--- src/rtl/ps2_key_tracker.sv ---
// PS/2 scancode tracker: pops bytes from a receiver FIFO, decodes E0/F0
// prefixes, tracks the held key and counts new presses, and drives a
// seven-segment display with the key code and the press count.
//
// state      | meaning
// -----------+-----------------------------------------------
// ST_IDLE    | no prefix pending; next plain byte is a make
// ST_EXT     | E0 seen; next plain byte is an extended make
// ST_BRK     | F0 seen; next plain byte is a break
// ST_EXT_BRK | E0 and F0 seen; next plain byte is an extended break
module ps2_key_tracker #(
    parameter int NUM_DIGITS       = 6,
    parameter int CNT_WIDTH        = 8,
    parameter bit BLANK_ON_RELEASE = 1'b1
) (
    input  logic                    clk,
    input  logic                    rst,
    input  logic [7:0]              kb_data,
    input  logic                    kb_ready,
    input  logic                    kb_overflow,
    output logic                    kb_nextdata_n,
    output logic [7:0]              key_code,
    output logic                    key_ext,
    output logic                    key_down,
    output logic                    key_event,
    output logic [CNT_WIDTH-1:0]    press_count,
    output logic                    err_overflow,
    output logic [NUM_DIGITS*7-1:0] hex
);

    localparam int CNT_DIG_W = (NUM_DIGITS - 2) * 4;

    typedef enum logic [1:0] {
        ST_IDLE    = 2'd0,
        ST_EXT     = 2'd1,
        ST_BRK     = 2'd2,
        ST_EXT_BRK = 2'd3
    } state_t;

    state_t               state_q, state_d, state_eff;
    logic                 gap_q, gap_d;
    logic                 nextdata_n_q, nextdata_n_d;
    logic [7:0]           key_code_q, key_code_d;
    logic                 key_ext_q, key_ext_d;
    logic                 key_down_q, key_down_d;
    logic                 key_event_q, key_event_d;
    logic [CNT_WIDTH-1:0] press_count_q, press_count_d;
    logic                 err_overflow_q, err_overflow_d;

    logic pop, is_e0, is_f0, in_ext, in_brk, is_make, is_break, matches_held;

    // Byte acceptance and prefix classification; overflow drops any pending prefix.
    always_comb begin
        pop          = kb_ready & ~gap_q;
        state_eff    = kb_overflow ? ST_IDLE : state_q;
        is_e0        = (kb_data == 8'hE0);
        is_f0        = (kb_data == 8'hF0);
        in_ext       = (state_eff == ST_EXT) || (state_eff == ST_EXT_BRK);
        in_brk       = (state_eff == ST_BRK) || (state_eff == ST_EXT_BRK);
        is_make      = pop & ~is_e0 & ~is_f0 & ~in_brk;
        is_break     = pop & ~is_e0 & ~is_f0 & in_brk;
        matches_held = (key_code_q == kb_data) && (key_ext_q == in_ext);
    end

    // Prefix state register.
    always_ff @(posedge clk or posedge rst) begin
        if (rst) state_q <= ST_IDLE;
        else     state_q <= state_d;
    end

    // Prefix next-state: E0 adds the extended flag, F0 adds the break flag.
    always_comb begin
        state_d = state_eff;
        if (pop) begin
            if (is_e0)      state_d = in_brk ? ST_EXT_BRK : ST_EXT;
            else if (is_f0) state_d = in_ext ? ST_EXT_BRK : ST_BRK;
            else            state_d = ST_IDLE;
        end
    end

    // Key tracking outputs; a make identical to the held key is typematic and ignored.
    always_comb begin
        gap_d          = pop;
        nextdata_n_d   = ~pop;
        key_code_d     = key_code_q;
        key_ext_d      = key_ext_q;
        key_down_d     = key_down_q;
        key_event_d    = 1'b0;
        press_count_d  = press_count_q;
        err_overflow_d = err_overflow_q | kb_overflow;
        if (is_make && !(key_down_q && matches_held)) begin
            key_code_d    = kb_data;
            key_ext_d     = in_ext;
            key_down_d    = 1'b1;
            key_event_d   = 1'b1;
            press_count_d = press_count_q + 1'b1;
        end
        if (is_break && matches_held) key_down_d = 1'b0;
    end

    // Output and handshake registers.
    always_ff @(posedge clk or posedge rst) begin
        if (rst) begin
            gap_q          <= 1'b0;
            nextdata_n_q   <= 1'b1;
            key_code_q     <= 8'h00;
            key_ext_q      <= 1'b0;
            key_down_q     <= 1'b0;
            key_event_q    <= 1'b0;
            press_count_q  <= '0;
            err_overflow_q <= 1'b0;
        end else begin
            gap_q          <= gap_d;
            nextdata_n_q   <= nextdata_n_d;
            key_code_q     <= key_code_d;
            key_ext_q      <= key_ext_d;
            key_down_q     <= key_down_d;
            key_event_q    <= key_event_d;
            press_count_q  <= press_count_d;
            err_overflow_q <= err_overflow_d;
        end
    end

    assign kb_nextdata_n = nextdata_n_q;
    assign key_code      = key_code_q;
    assign key_ext       = key_ext_q;
    assign key_down      = key_down_q;
    assign key_event     = key_event_q;
    assign press_count   = press_count_q;
    assign err_overflow  = err_overflow_q;

    function automatic logic [6:0] seg7(input logic [3:0] v);
        logic [6:0] s;
        case (v)
            4'h0: s = 7'h40;  4'h1: s = 7'h79;  4'h2: s = 7'h24;  4'h3: s = 7'h30;
            4'h4: s = 7'h19;  4'h5: s = 7'h12;  4'h6: s = 7'h02;  4'h7: s = 7'h78;
            4'h8: s = 7'h00;  4'h9: s = 7'h10;  4'hA: s = 7'h08;  4'hB: s = 7'h03;
            4'hC: s = 7'h46;  4'hD: s = 7'h21;  4'hE: s = 7'h06;  default: s = 7'h0E;
        endcase
        return s;
    endfunction

    logic [CNT_DIG_W-1:0] cnt_disp;
    assign cnt_disp = CNT_DIG_W'(press_count_q);

    // Display decode from registered state only.
    for (genvar g = 0; g < NUM_DIGITS; g++) begin : g_digit
        if (g < 2) begin : g_key
            assign hex[7*g +: 7] = (BLANK_ON_RELEASE && !key_down_q) ? 7'h7F
                                                                     : seg7(key_code_q[4*g +: 4]);
        end else begin : g_cnt
            assign hex[7*g +: 7] = seg7(cnt_disp[4*(g-2) +: 4]);
        end
    end

endmodule

--- config.mk ---
export PLATFORM = ihp-sg13g2
export DESIGN_NAME = ps2_key_tracker
export DESIGN_NICKNAME = d
export VERILOG_FILES = /design/src/rtl/ps2_key_tracker.sv
export SDC_FILE = /design/constraint.sdc
export NUM_CORES = 1
export LEC_CHECK = 0
export BUFFER_PORTS_ARGS = -buffer_cell sg13g2_buf_4
export CORE_MARGIN = 24
export CORE_UTILIZATION = 47
export DETAILED_ROUTE_END_ITERATION = 16
export PLACE_DENSITY_LB_ADDON = 0.08
export SYNTH_ARGS = -nofsm -noshare
export SYNTH_HDL_FRONTEND = slang
export SYNTH_SLANG_ARGS = --single-unit
export TNS_END_PERCENT = 20
--- constraint.sdc ---
create_clock -name clk -period 1 [get_ports clk]
set_input_delay 0.2 -clock clk [delete_from_list [all_inputs] [get_ports clk]]
set_output_delay 0.2 -clock clk [all_outputs]
set_load 0.05 [all_outputs]
; After elaboration in Yosys (flattened, before gate mapping)
; Memory sizes are Yosys's and may differ from the RTL's.
; Cells that the tools add are included.
; W data, S select, Z words.
[totals]
regBits = 24
mem_bits_ro = 672
inputBits = 12
output_inout_bits = 63
n_memories = 6
[mem_list]
columns = memory, words, width, read_ports, rd_ports_with_merged_regs, wr, line_no
row1 = (no name shown), 16, 7, 1, 0, 0, 134  ; case (v)
row2 = (no name shown), 16, 7, 1, 0, 0, 134
row3 = (no name shown), 16, 7, 1, 0, 0, 134
row4 = (no name shown), 16, 7, 1, 0, 0, 134
row5 = (no name shown), 16, 7, 1, 0, 0, 134
row6 = (no name shown), 16, 7, 1, 0, 0, 134
[classes]
add_sub_neg = 1
eq_ne = 7
muxes = 11
bitwise = 11
n_reduce_logical = 8
[op_table]
columns = operator, count
row1 = $eq A8 B8 Y1 const B, 2
row2 = $mux W7, 2
row3 = $mux W2, 5
row4 = $add A8 B1 Y8 const B, 1
row5 = $eq A8 B8 Y1, 1
row6 = $and A1 B1 Y1, 5
row7 = $not A1 Y1, 5
row8 = $eq A2 B2 Y1 const B, 2
row9 = $logic_and A1 B1 Y1, 4
row10 = $mux W1, 4
row11 = $eq A2 B1 Y1 const B, 1
row12 = $logic_or A1 B1 Y1, 2
row13 = $reduce_bool A2 Y1, 1
row14 = $eq A1 B1 Y1, 1
row15 = $logic_not A1 Y1, 1
row16 = $or A1 B1 Y1, 1

; Logic depth before layout (Yosys ltp)
; Gate-level depths: netlist of run 1.
[logic_depth]
depth_word = 10
mapped_depth = 8

; Worst setup path before layout of run 1
; Ideal clock, no wire load.
[synth_timing]
path_type = flip-flop to output port
startpoint = register key_code_q[6] (netlist: key_code[6])
endpoint = output hex[7]
arrival_time_ns = 1.178
required_ns = 0.800
path_slack_ns = -0.378
path_stages_with_launch = 5
cell_sequence = dfrbpq_1 buf_1 xnor2_1 a21oi_1 o21ai_1
[synth_via]
elab_chain_cells = 2
[synth_rtl]
columns = item, line_no
row1 = "start, declared", 43  ; logic [7:0] key_code_q, key_code_d;
row2 = "start signal, assigned", 115  ; key_code_q <= key_code_d;
row3 = $mem_v2 Z16 W7, --
row4 = $mux W7, 149  ; assign hex[7*g +: 7] = (BLANK_ON_RELEASE && !key_down_q) ? 7'h7F
row5 = "end, declared", 28  ; output logic [NUM_DIGITS*7-1:0] hex
; No other way between the ends.

; Worst setup path after layout of run 1
[layout_timing]
startpoint = register key_code_q[0] (netlist: key_code[0])
endpoint = output hex[1]
; Same word-level chain as after synthesis.

==> flow_metrics.py, run 1 <==
metrics = {
    "placement": {
        "placed_cells": 382,
        "io_buffers": 60,
        "hpwl_mm": 6.70,
        "gp_congestion": 0.526,
    },
    "floorplanning": {
        "start_util_pct": 48.6,
        "nWellTaps": 0,
        "die_h_um": 134,
        "fp.dieArea_um2": 18000,
        "die_x_um": 134,
        "io_pins": 75,
        "num_rows": 22,
        "core_um2": 7150,
    },
    "min_path": {
        "worstHoldPathType": "in2reg",
    },
    "logic_synthesis": {
        "ys_types": 29,
        "yosys_warnings": 1,
        "seq_area_frac_synth_pct": 33.8,
        "ys_seq_elements": 24,
        "synthCells": 263,
        "synth_area_per_cell_um2": 13.2,
        "syn-cell-area_um2": 3470,
        "synth_flop_cell": "dfrbpq_1",
    },
    "sta": {
        "hold_viol_final": 0,
        "tightest_slew_ns": 0.204,
        "period_minus_slack_ns": 1.20,
        "relSlewSlack_pct": 91.8,
        "report.final.slew_viol_count": 0,
        "setup_ws_ns": -0.203,
        "fmax_ghz": 0.831,
        "fin_skew_ns": 0.00549,
        "drv_fanout": 0,
        "rsz0062_at_grt": "yes",
        "min_period_over_period_pct": 120,
        "setup_viol": 47,
    },
    "power": {
        "p_leak_nw": 154,
        "powerDensity_nw_per_um2": 1170,
        "ir_drop_mv": 38.1,
    },
    "grt": {
        "overflow": 0,
        "grt_pass1_vias": 2102,
        "grt_pass1_wl_mm": 13.1,
        "grt_usage_pct": 6.39,
        "antenna_found_initial": 0,
        "grt_max_degree": 9,
    },
    "final_layout": {
        "stdcell_count": 400,
        "mostFrequentLayoutCells": "buf_4, buf_1, o21ai_1",
        "utilization_pct": 76.5,
        "syn_to_final_growth_pct": 57.3,
        "antennaDiodeCount": 0,
        "drive_gt1_share_pct": 37.5,
        "nets": 413,
    },
    "clocking": {
        "cts_root_buf": "buf_4",
        "clk_latency_ns": 0.19,
        "cts.sinks": 24,
        "cts_hold_buf": 0,
        "cts_buffers": 5,
        "clk_pin_slew_ns": 0.05,
        "htree_levels": 2,
        "clk_path_buf_depth": 2,
        "tritoncts": "done",
    },
    "run_status": {
        "violations": "negative setup slack",
        "status": "complete, but fails checks",
    },
    "routing": {
        "via_count": 2081,
        "drc": 0,
        "antenna_left": 0,
        "wl_mm": 8.60,
        "dr.first_iter.drc_count": 120,
        "first_pass_iters": 4,
        "wire_per_inst_um": 21.5,
        "viasPerCell": 5.20,
    },
    "critical_path": {
        "reg2regPathDepth": 8,
        "path_class": "reg2out",
        "cp-start-kind": "register",
        "critPathArrivalTime_ns": 1.00,
        "crit_start": "key_code[0]",
        "crit_path_end": "hex[1]",
        "reg2reg_slack_ns": -0.17,
        "r2r-start": "key_code[0]",
        "cp_max_fo": 4,
        "rr_endpoint": "press_count[4]",
        "cp.required_ns": 0.80,
        "endpoint_kind": "output port",
    },
    "job": {
        "max-cap-violations": 0,
    },
}
-- Yosys cell counts, types with 8 or more instances --
master	n	area, µm²
o21ai_1	35	318
buf_1	27	196
nand2_1	27	196
dfrbpq_1	24	1180
xnor2_1	18	261
a21oi_1	15	136
nand3_1	14	127
nor2_1	14	102
nand2b_1	13	118
inv_1	11	59.9
nor2b_1	8	72.6
nor3_1	8	72.6
-- where the power goes --
group	total [mW]	switching, mW	internal (mW)
logic	4.22	2.34	1.88
clock network	0.397	0.201	0.196
registers	1.78	0.200	1.58
-- per-layer routing --
| metal | share of wire, % | vias up | wire [µm] | global-route usage [%] |
|---|---|---|---|---|
| Metal1 | - | 1149 | - | - |
| Metal2 | 55 | 891 | 4750 | 15.9 |
| Metal3 | 43 | 41 | 3710 | 10.3 |
| Metal4 | 1.6 | 0 | 141 | 0 |
| Metal5 | 0 | - | 0 | 0 |
-- worst min path at each step --
stage                     cells after the start        endpoint      startpoint
after floorplan                               1           gap_q           gap_q
after global placement                        1  press_count[3]  press_count[3]
after detailed placement                      1    err_overflow    err_overflow
after CTS                                     3     key_code[5]      kb_data[5]
after global routing                          3     key_code[5]      kb_data[5]
final                                         3     key_code[5]      kb_data[5]
-- worst max-delay path, stage by stage, from the launching register on --
cell and delay (ns):
dfrbpq_2 0.21, buf_2 0.09, nand2b_2 0.10, buf_1 0.08, a21o_1 0.12, nand3_1 0.09, buf_4 0.12
-- timing repair --
| item | 4_1_cts | 5_1_grt |
|---|---|---|
| pin swaps | 15 | 9 |
| gates resized for setup | 43 | 28 |
| setup endpoints to repair | 47 | 48 |
| setup buffers | 12 | 0 |
-- stage by stage --
stage	cell area, µm²	hold slack (ns)	power (mW)	setup TNS (ns)	setup slack (ns)
after global placement	4870	0.297	5.47	-2.19	-0.148
after detailed placement	4870	0.300	5.51	-2.99	-0.201
final	5470	0.178	6.39	-5.92	-0.203
after floorplan	3810	0.257	4.41	-5.29	-0.174
after CTS	5280	0.169	6.16	-7.00	-0.203
after global routing	5470	0.165	6.74	-9.75	-0.282
-- state kept, by name (all words and copies together), names as in the netlist --
register and flops:
gap_q 1, key_event 1, key_ext 1, key_down 1, err_overflow 1, key_code 8
state_q 2, kb_nextdata_n 1, press_count 8
-- cell type report --
class / instances / area, µm²
Fill cell: 340 / 1680
Multi-Input combinational cell: 192 / 2040
Tie cell: 14 / 102
Sequential cell: 24 / 1210
Timing Repair Buffer: 153 / 1950
Clock buffer: 6 / 79.8
Inverter: 11 / 87.1
-- kinds of logic (layout without fill, tap and decap cells) --
logic type | count (synthesis) | in the layout | share of synthesized area [%]
AO/OA/AOI/OAI | 61 | 61 | 16.9
XOR/XNOR | 19 | 19 | 7.94
buffers and inverters | 45 | 170 | 10.6
flip-flops | 24 | 24 | 33.8
multiplexers | 7 | 7 | 3.66
other | 2 | 14 | 0.418
AND/OR/NAND/NOR | 105 | 105 | 26.6
No activity file was read; power rests on OpenSTA's default activity.
==> run 2, diff against run 1 <==
--- a/config.mk
+++ b/config.mk
@@ -9,7 +9,7 @@
 export CORE_MARGIN = 24
 export CORE_UTILIZATION = 47
 export DETAILED_ROUTE_END_ITERATION = 16
-export PLACE_DENSITY_LB_ADDON = 0.08
+export PLACE_DENSITY = 0.78
 export SYNTH_ARGS = -nofsm -noshare
 export SYNTH_HDL_FRONTEND = slang
 export SYNTH_SLANG_ARGS = --single-unit
==> run 2 against run 1 <==
Die area is the same. Global-route usage grew 0.20 points. Combinational power is essentially flat. The run still ends with negative setup slack unresolved.
==> flow_metrics.py, run 2 (synthesis gave the netlist of run 1 again) <==
metrics = {
    "placement": {
        "hpwl_mm": 6.82,
        "pre_cts_ws_ns": -0.180,
        "io_buffers": 60,
        "placed_cells": 380,
        "gp_congestion": 0.499,
    },
    "grt": {
        "grt_usage_pct": 6.59,
        "antenna_found_initial": 0,
        "grt_pass1_vias": 2106,
        "overflow": 0,
        "grt_max_degree": 9,
        "grt_pass1_wl_mm": 13.5,
    },
    "floorplanning": {
        "io_pins": 75,
        "die_h_um": 134,
        "num_rows": 22,
        "start_util_pct": 48.6,
        "nWellTaps": 0,
        "die_x_um": 134,
        "fp.dieArea_um2": 18000,
        "core_um2": 7150,
    },
    "power": {
        "intPower_mw": 3.63,
        "pwr-share-comb_pct": 66.1,
        "p_switching_mw": 2.75,
        "power_frac_seq_pct": 27.6,
        "ir_drop_mv": 7.30,
        "netSwitchingFraction_pct": 43.1,
        "p_clk_share_pct": 6.2,
        "powerDensity_nw_per_um2": 1160,
        "p_leak_nw": 164,
    },
    "critical_path": {
        "cp.required_ns": 1.07,
        "critPathArrivalTime_ns": 1.34,
        "endpoint_kind": "register",
        "cp_max_fo": 5,
        "cp-start-kind": "register",
        "path_class": "reg2reg",
    },
    "final_layout": {
        "antennaDiodeCount": 0,
        "syn_to_final_growth_pct": 58.5,
        "mostFrequentLayoutCells": "buf_4, buf_1, o21ai_1",
        "stdcell_count": 400,
        "final_common_cell": "buf_4",
        "nets": 413,
        "drive_gt1_share_pct": 37.8,
        "utilization_pct": 77.1,
        "n_fill_cell": 290,
    },
    "sta": {
        "fin_skew_ns": 0.00716,
        "drv_fanout": 0,
        "rsz0062_at_grt": "yes",
        "setup_ws_ns": -0.271,
        "fmax_ghz": 0.787,
        "report.final.slew_viol_count": 0,
        "min_period_over_period_pct": 127,
        "tightest_slew_ns": 0.179,
        "period_minus_slack_ns": 1.27,
        "setup_viol": 47,
        "hold_viol_final": 0,
        "relSlewSlack_pct": 92.9,
    },
    "routing": {
        "dr.first_iter.drc_count": 139,
        "drc": 0,
        "via_count": 2131,
        "antenna_left": 0,
        "viasPerCell": 5.33,
        "first_pass_iters": 4,
        "wire_per_inst_um": 22.7,
        "wl_mm": 9.08,
    },
    "clocking": {
        "cts_root_buf": "buf_4",
        "cts_buffers": 5,
        "clk_path_buf_depth": 2,
        "cts.sinks": 24,
        "clk_latency_ns": 0.19,
        "tritoncts": "done",
        "htree_levels": 2,
        "clk_pin_slew_ns": 0.05,
    },
    "run_status": {
        "status": "complete, but fails checks",
        "violations": "negative setup slack",
    },
    "job": {
        "max-cap-violations": 0,
    },
    "min_path": {
        "worstHoldPathType": "in2reg",
    },
}
run 2: cell types whose count changed in the layout (fill, tap and decap cells not counted), moves of 2 or more:
cell	change
buf_8	+4
a21oi_1	+3
a21oi_2	-3
buf_1	-3
buf_4	-2
run 2: timing repair:
action / in CTS / in global routing
gates resized for setup: 42 / 31
endpoints found under the setup margin: 46 / 47
setup buffers: 10 / 5
hold buffers: 0 / 0
pin swaps: 20 / 12
endpoints found under the hold margin: 0 / 0
run 2: worst max-delay path: stages, from the launching register on:
cell and delay (ns):
dfrbpq_2 0.20, buf_2 0.09, xnor2_1 0.12, nand4_1 0.16, nor4_2 0.16, a21oi_2 0.14, buf_2 0.14, mux2_1 0.14
run 2: final timing paths:
check                           slack, ns    startpoint              to  cells after the start
worst max-delay path                -0.27   key_code[4]     key_code[2]                      7
worst min-delay path                 0.18    kb_data[5]     key_code[5]                      3
worst max register to register      -0.27   key_code[4]     key_code[2]                      7
worst min register to register       0.31  err_overflow    err_overflow                      1
max in group asynchronous            0.45           rst      state_q[0]                      3
min in group asynchronous            0.35           rst  press_count[5]                      2
run 2: layout make-up:
class	count	area [µm²]	share of cell area, %
Timing Repair Buffer	153	2000	36.4
Sequential cell	24	1210	21.9
Tie cell	14	102	1.85
Inverter	11	79.8	1.45
Multi-Input combinational cell	192	2040	37.0
Clock buffer	6	79.8	1.45
run 2: stage by stage:
stage / instance area [µm²] / hold slack, ns / setup TNS [ns] / power [mW]
after floorplan: 3810 / 0.257 / -5.29 / 4.41
after global placement: 4860 / 0.302 / -2.11 / 5.41
after global routing: 5510 / 0.175 / -12.21 / 6.72
final: 5510 / 0.177 / -8.47 / 6.38
after detailed placement: 4860 / 0.302 / -2.74 / 5.47
after CTS: 5260 / 0.177 / -6.80 / 6.18
run 2: power groups by stage:
stage	registers (mW)	logic (mW)	clock network, mW
after global routing	1.79	4.50	0.436
final	1.77	4.22	0.396
after floorplan	2.01	2.41	0
after CTS	1.75	4.03	0.404
after detailed placement	1.76	3.71	0
after global placement	1.75	3.66	0
run 2: layer usage:
layer | wire length [µm] | track usage (%)
Metal4 | 288 | 0
Metal3 | 3560 | 9.57
Metal2 | 5240 | 17.8
Metal5 | 0 | 0
==> run 3, diff against run 2 <==
--- a/config.mk
+++ b/config.mk
@@ -9,7 +9,7 @@
 export CORE_MARGIN = 24
 export CORE_UTILIZATION = 47
 export DETAILED_ROUTE_END_ITERATION = 16
-export PLACE_DENSITY = 0.78
+export PLACE_DENSITY = 0.8
 export SYNTH_ARGS = -nofsm -noshare
 export SYNTH_HDL_FRONTEND = slang
 export SYNTH_SLANG_ARGS = --single-unit
==> constraint.sdc (replaced) <==
create_clock -name clk -period 1 [get_ports clk]
set_input_delay 0.3 -clock clk [delete_from_list [all_inputs] [get_ports clk]]
set_output_delay 0.3 -clock clk [all_outputs]
set_load 0.05 [all_outputs]
==> run 3 against run 2 <==
The run still ends with negative setup slack unresolved. Clock power rose by 9.3%. Worst setup slack worse by 0.10 ns. Design area grew 7.6%. Wire length is 20% higher.
==> flow_metrics.py, run 3 (synthesis gave the netlist of run 1 again) <==
metrics = {
    "min_path": {
        "worstHoldPathType": "in2reg",
    },
    "final_layout": {
        "multi_input_area_um2": 2020,
        "final_cell_area_um2": 5930,
        "nets": 435,
        "mostFrequentLayoutCells": "buf_1, buf_4, o21ai_1",
        "stdcell_count": 424,
        "final_common_cell": "buf_1",
        "antennaDiodeCount": 0,
        "n_fill_cell": 247,
        "seqCellArea_um2": 1200,
        "drive_gt1_share_pct": 35.6,
        "syn_to_final_growth_pct": 70.6,
        "utilization_pct": 83.0,
    },
    "grt": {
        "grt_max_degree": 9,
        "grt_pass1_vias": 2187,
        "grt_usage_pct": 7.08,
        "overflow": 0,
        "grt_pass1_wl_mm": 14.3,
        "antenna_found_initial": 0,
    },
    "sta": {
        "min_period_over_period_pct": 138,
        "period_minus_slack_ns": 1.38,
        "fmax_ghz": 0.727,
        "tightest_slew_ns": 0.213,
        "drv_fanout": 0,
        "rsz0062_at_grt": "yes",
        "setup_ws_ns": -0.375,
        "setup_viol": 51,
        "hold_viol_final": 0,
        "finalSetupTns_ns": -12.43,
        "fin_skew_ns": 0.00778,
        "relSlewSlack_pct": 91.5,
        "report.final.slew_viol_count": 0,
    },
    "critical_path": {
        "crit_cells": 7,
        "crit_start": "key_code[5]",
        "cp-start-kind": "register",
        "cp_max_fo": 4,
        "endpoint_kind": "output port",
        "reg2reg_slack_ns": -0.32,
        "critPathArrivalTime_ns": 1.08,
        "cp.required_ns": 0.70,
        "r2r-start": "key_code[7]",
        "rr_endpoint": "press_count[2]",
        "cp_common_cell": "o21ai_1",
        "cp_cell_sequence": "buf_2, nor2_2, nand2_2, o21ai_1, o21ai_1, nand2_1, buf_8",
        "cpMaxStageDelayCell": "dfrbpq_2",
        "crit_path_end": "hex[10]",
        "slowest_delay_ns": 0.22,
        "reg2regPathDepth": 8,
        "path_class": "reg2out",
        "path_buf_inv": 2,
        "critPathTopFamily": "simple AND/OR/NAND/NOR gates",
    },
    "clocking": {
        "clk_pin_slew_ns": 0.05,
        "cts.sinks": 24,
        "tritoncts": "done",
        "clk_path_buf_depth": 2,
        "cts_buffers": 5,
        "htree_levels": 2,
        "clk_latency_ns": 0.20,
        "cts_root_buf": "buf_4",
    },
    "power": {
        "power_frac_seq_pct": 25.2,
        "total_power_mw": 7.18,
        "ir_drop_mv": 14.2,
        "p_leak_nw": 150,
        "powerDensity_nw_per_um2": 1210,
        "p_clk_share_pct": 6.0,
        "p_switching_mw": 3.03,
        "intPower_mw": 4.15,
        "netSwitchingFraction_pct": 42.2,
        "pwr-share-comb_pct": 68.8,
    },
    "placement": {
        "hpwl_mm": 6.89,
        "gp_congestion": 0.505,
        "io_buffers": 60,
        "post_dp_cell_area_um2": 4940,
        "placed_cells": 390,
    },
    "run_status": {
        "violations": "negative setup slack",
        "status": "complete, but fails checks",
    },
    "floorplanning": {
        "io_pins": 75,
        "core_um2": 7150,
        "die_h_um": 134,
        "start_util_pct": 48.6,
        "die_x_um": 134,
        "nWellTaps": 0,
        "fp.dieArea_um2": 18000,
        "num_rows": 22,
    },
    "routing": {
        "antenna_left": 0,
        "via_count": 2463,
        "first_pass_iters": 4,
        "drc": 0,
        "dr.first_iter.drc_count": 290,
        "wire_per_inst_um": 25.8,
        "viasPerCell": 5.81,
        "wl_mm": 10.9,
    },
    "job": {
        "max-cap-violations": 0,
    },
}
[run 3: cell count changes in the layout (fill, tap and decap cells not counted), sizes merged]
cell | previous run | this run
buf | 159 | 183
[run 3: layout make-up]
cell class	count	share of cell area [%]
Clock buffer	8	1.59
Timing Repair Buffer	175	41.1
Multi-Input combinational cell	192	34.0
Sequential cell	24	20.3
Tie cell	14	1.71
Inverter	11	1.29
[run 3: worst min path at each step]
stage,to,start,cells past startpoint
final,key_code[5],kb_data[5],3
after global routing,err_overflow,kb_overflow,2
after CTS,key_code[5],kb_data[5],3
after detailed placement,err_overflow,err_overflow,1
after global placement,err_overflow,err_overflow,1
after floorplan,gap_q,gap_q,1
[run 3: tightest hold or removal path, cell delays in order]
cell and delay [ns]:
buf_4 0.07, nand2_1 0.03, o21ai_1 0.04
[run 3: stage by stage]
stage               hold slack (ns)  worst slack (ns)
floorplan                     0.257            -0.274
global placement              0.299            -0.244
detailed placement            0.304            -0.286
CTS                           0.273            -0.270
global route                  0.284            -0.500
finish                        0.274            -0.375
[run 3: timing repair]
| item | in CTS | in global routing |
|---|---|---|
| setup buffers | 15 | 13 |
| endpoints found under the hold margin | 0 | 0 |
| pin swaps | 17 | 13 |
| gates resized for setup | 41 | 47 |
| setup endpoints to repair | 59 | 61 |
| hold buffers | 0 | 0 |
| gates cloned | 0 | 0 |
[run 3: metal layers]
metal	GRT usage (%)	wire, µm	up-vias
Metal3	9.47	4180	123
Metal2	19.9	6080	1142
Metal5	0	0	-
Metal4	0.208	659	0
Metal1	-	-	1198
[run 3: power groups by stage]
stage,sequential [mW],combinational [mW],clock (mW)
after floorplan,2.00,2.41,0
after global placement,1.79,3.70,0
after detailed placement,1.79,3.77,0
after CTS,1.77,4.28,0.429
after global routing,1.83,5.21,0.477
final,1.81,4.94,0.433
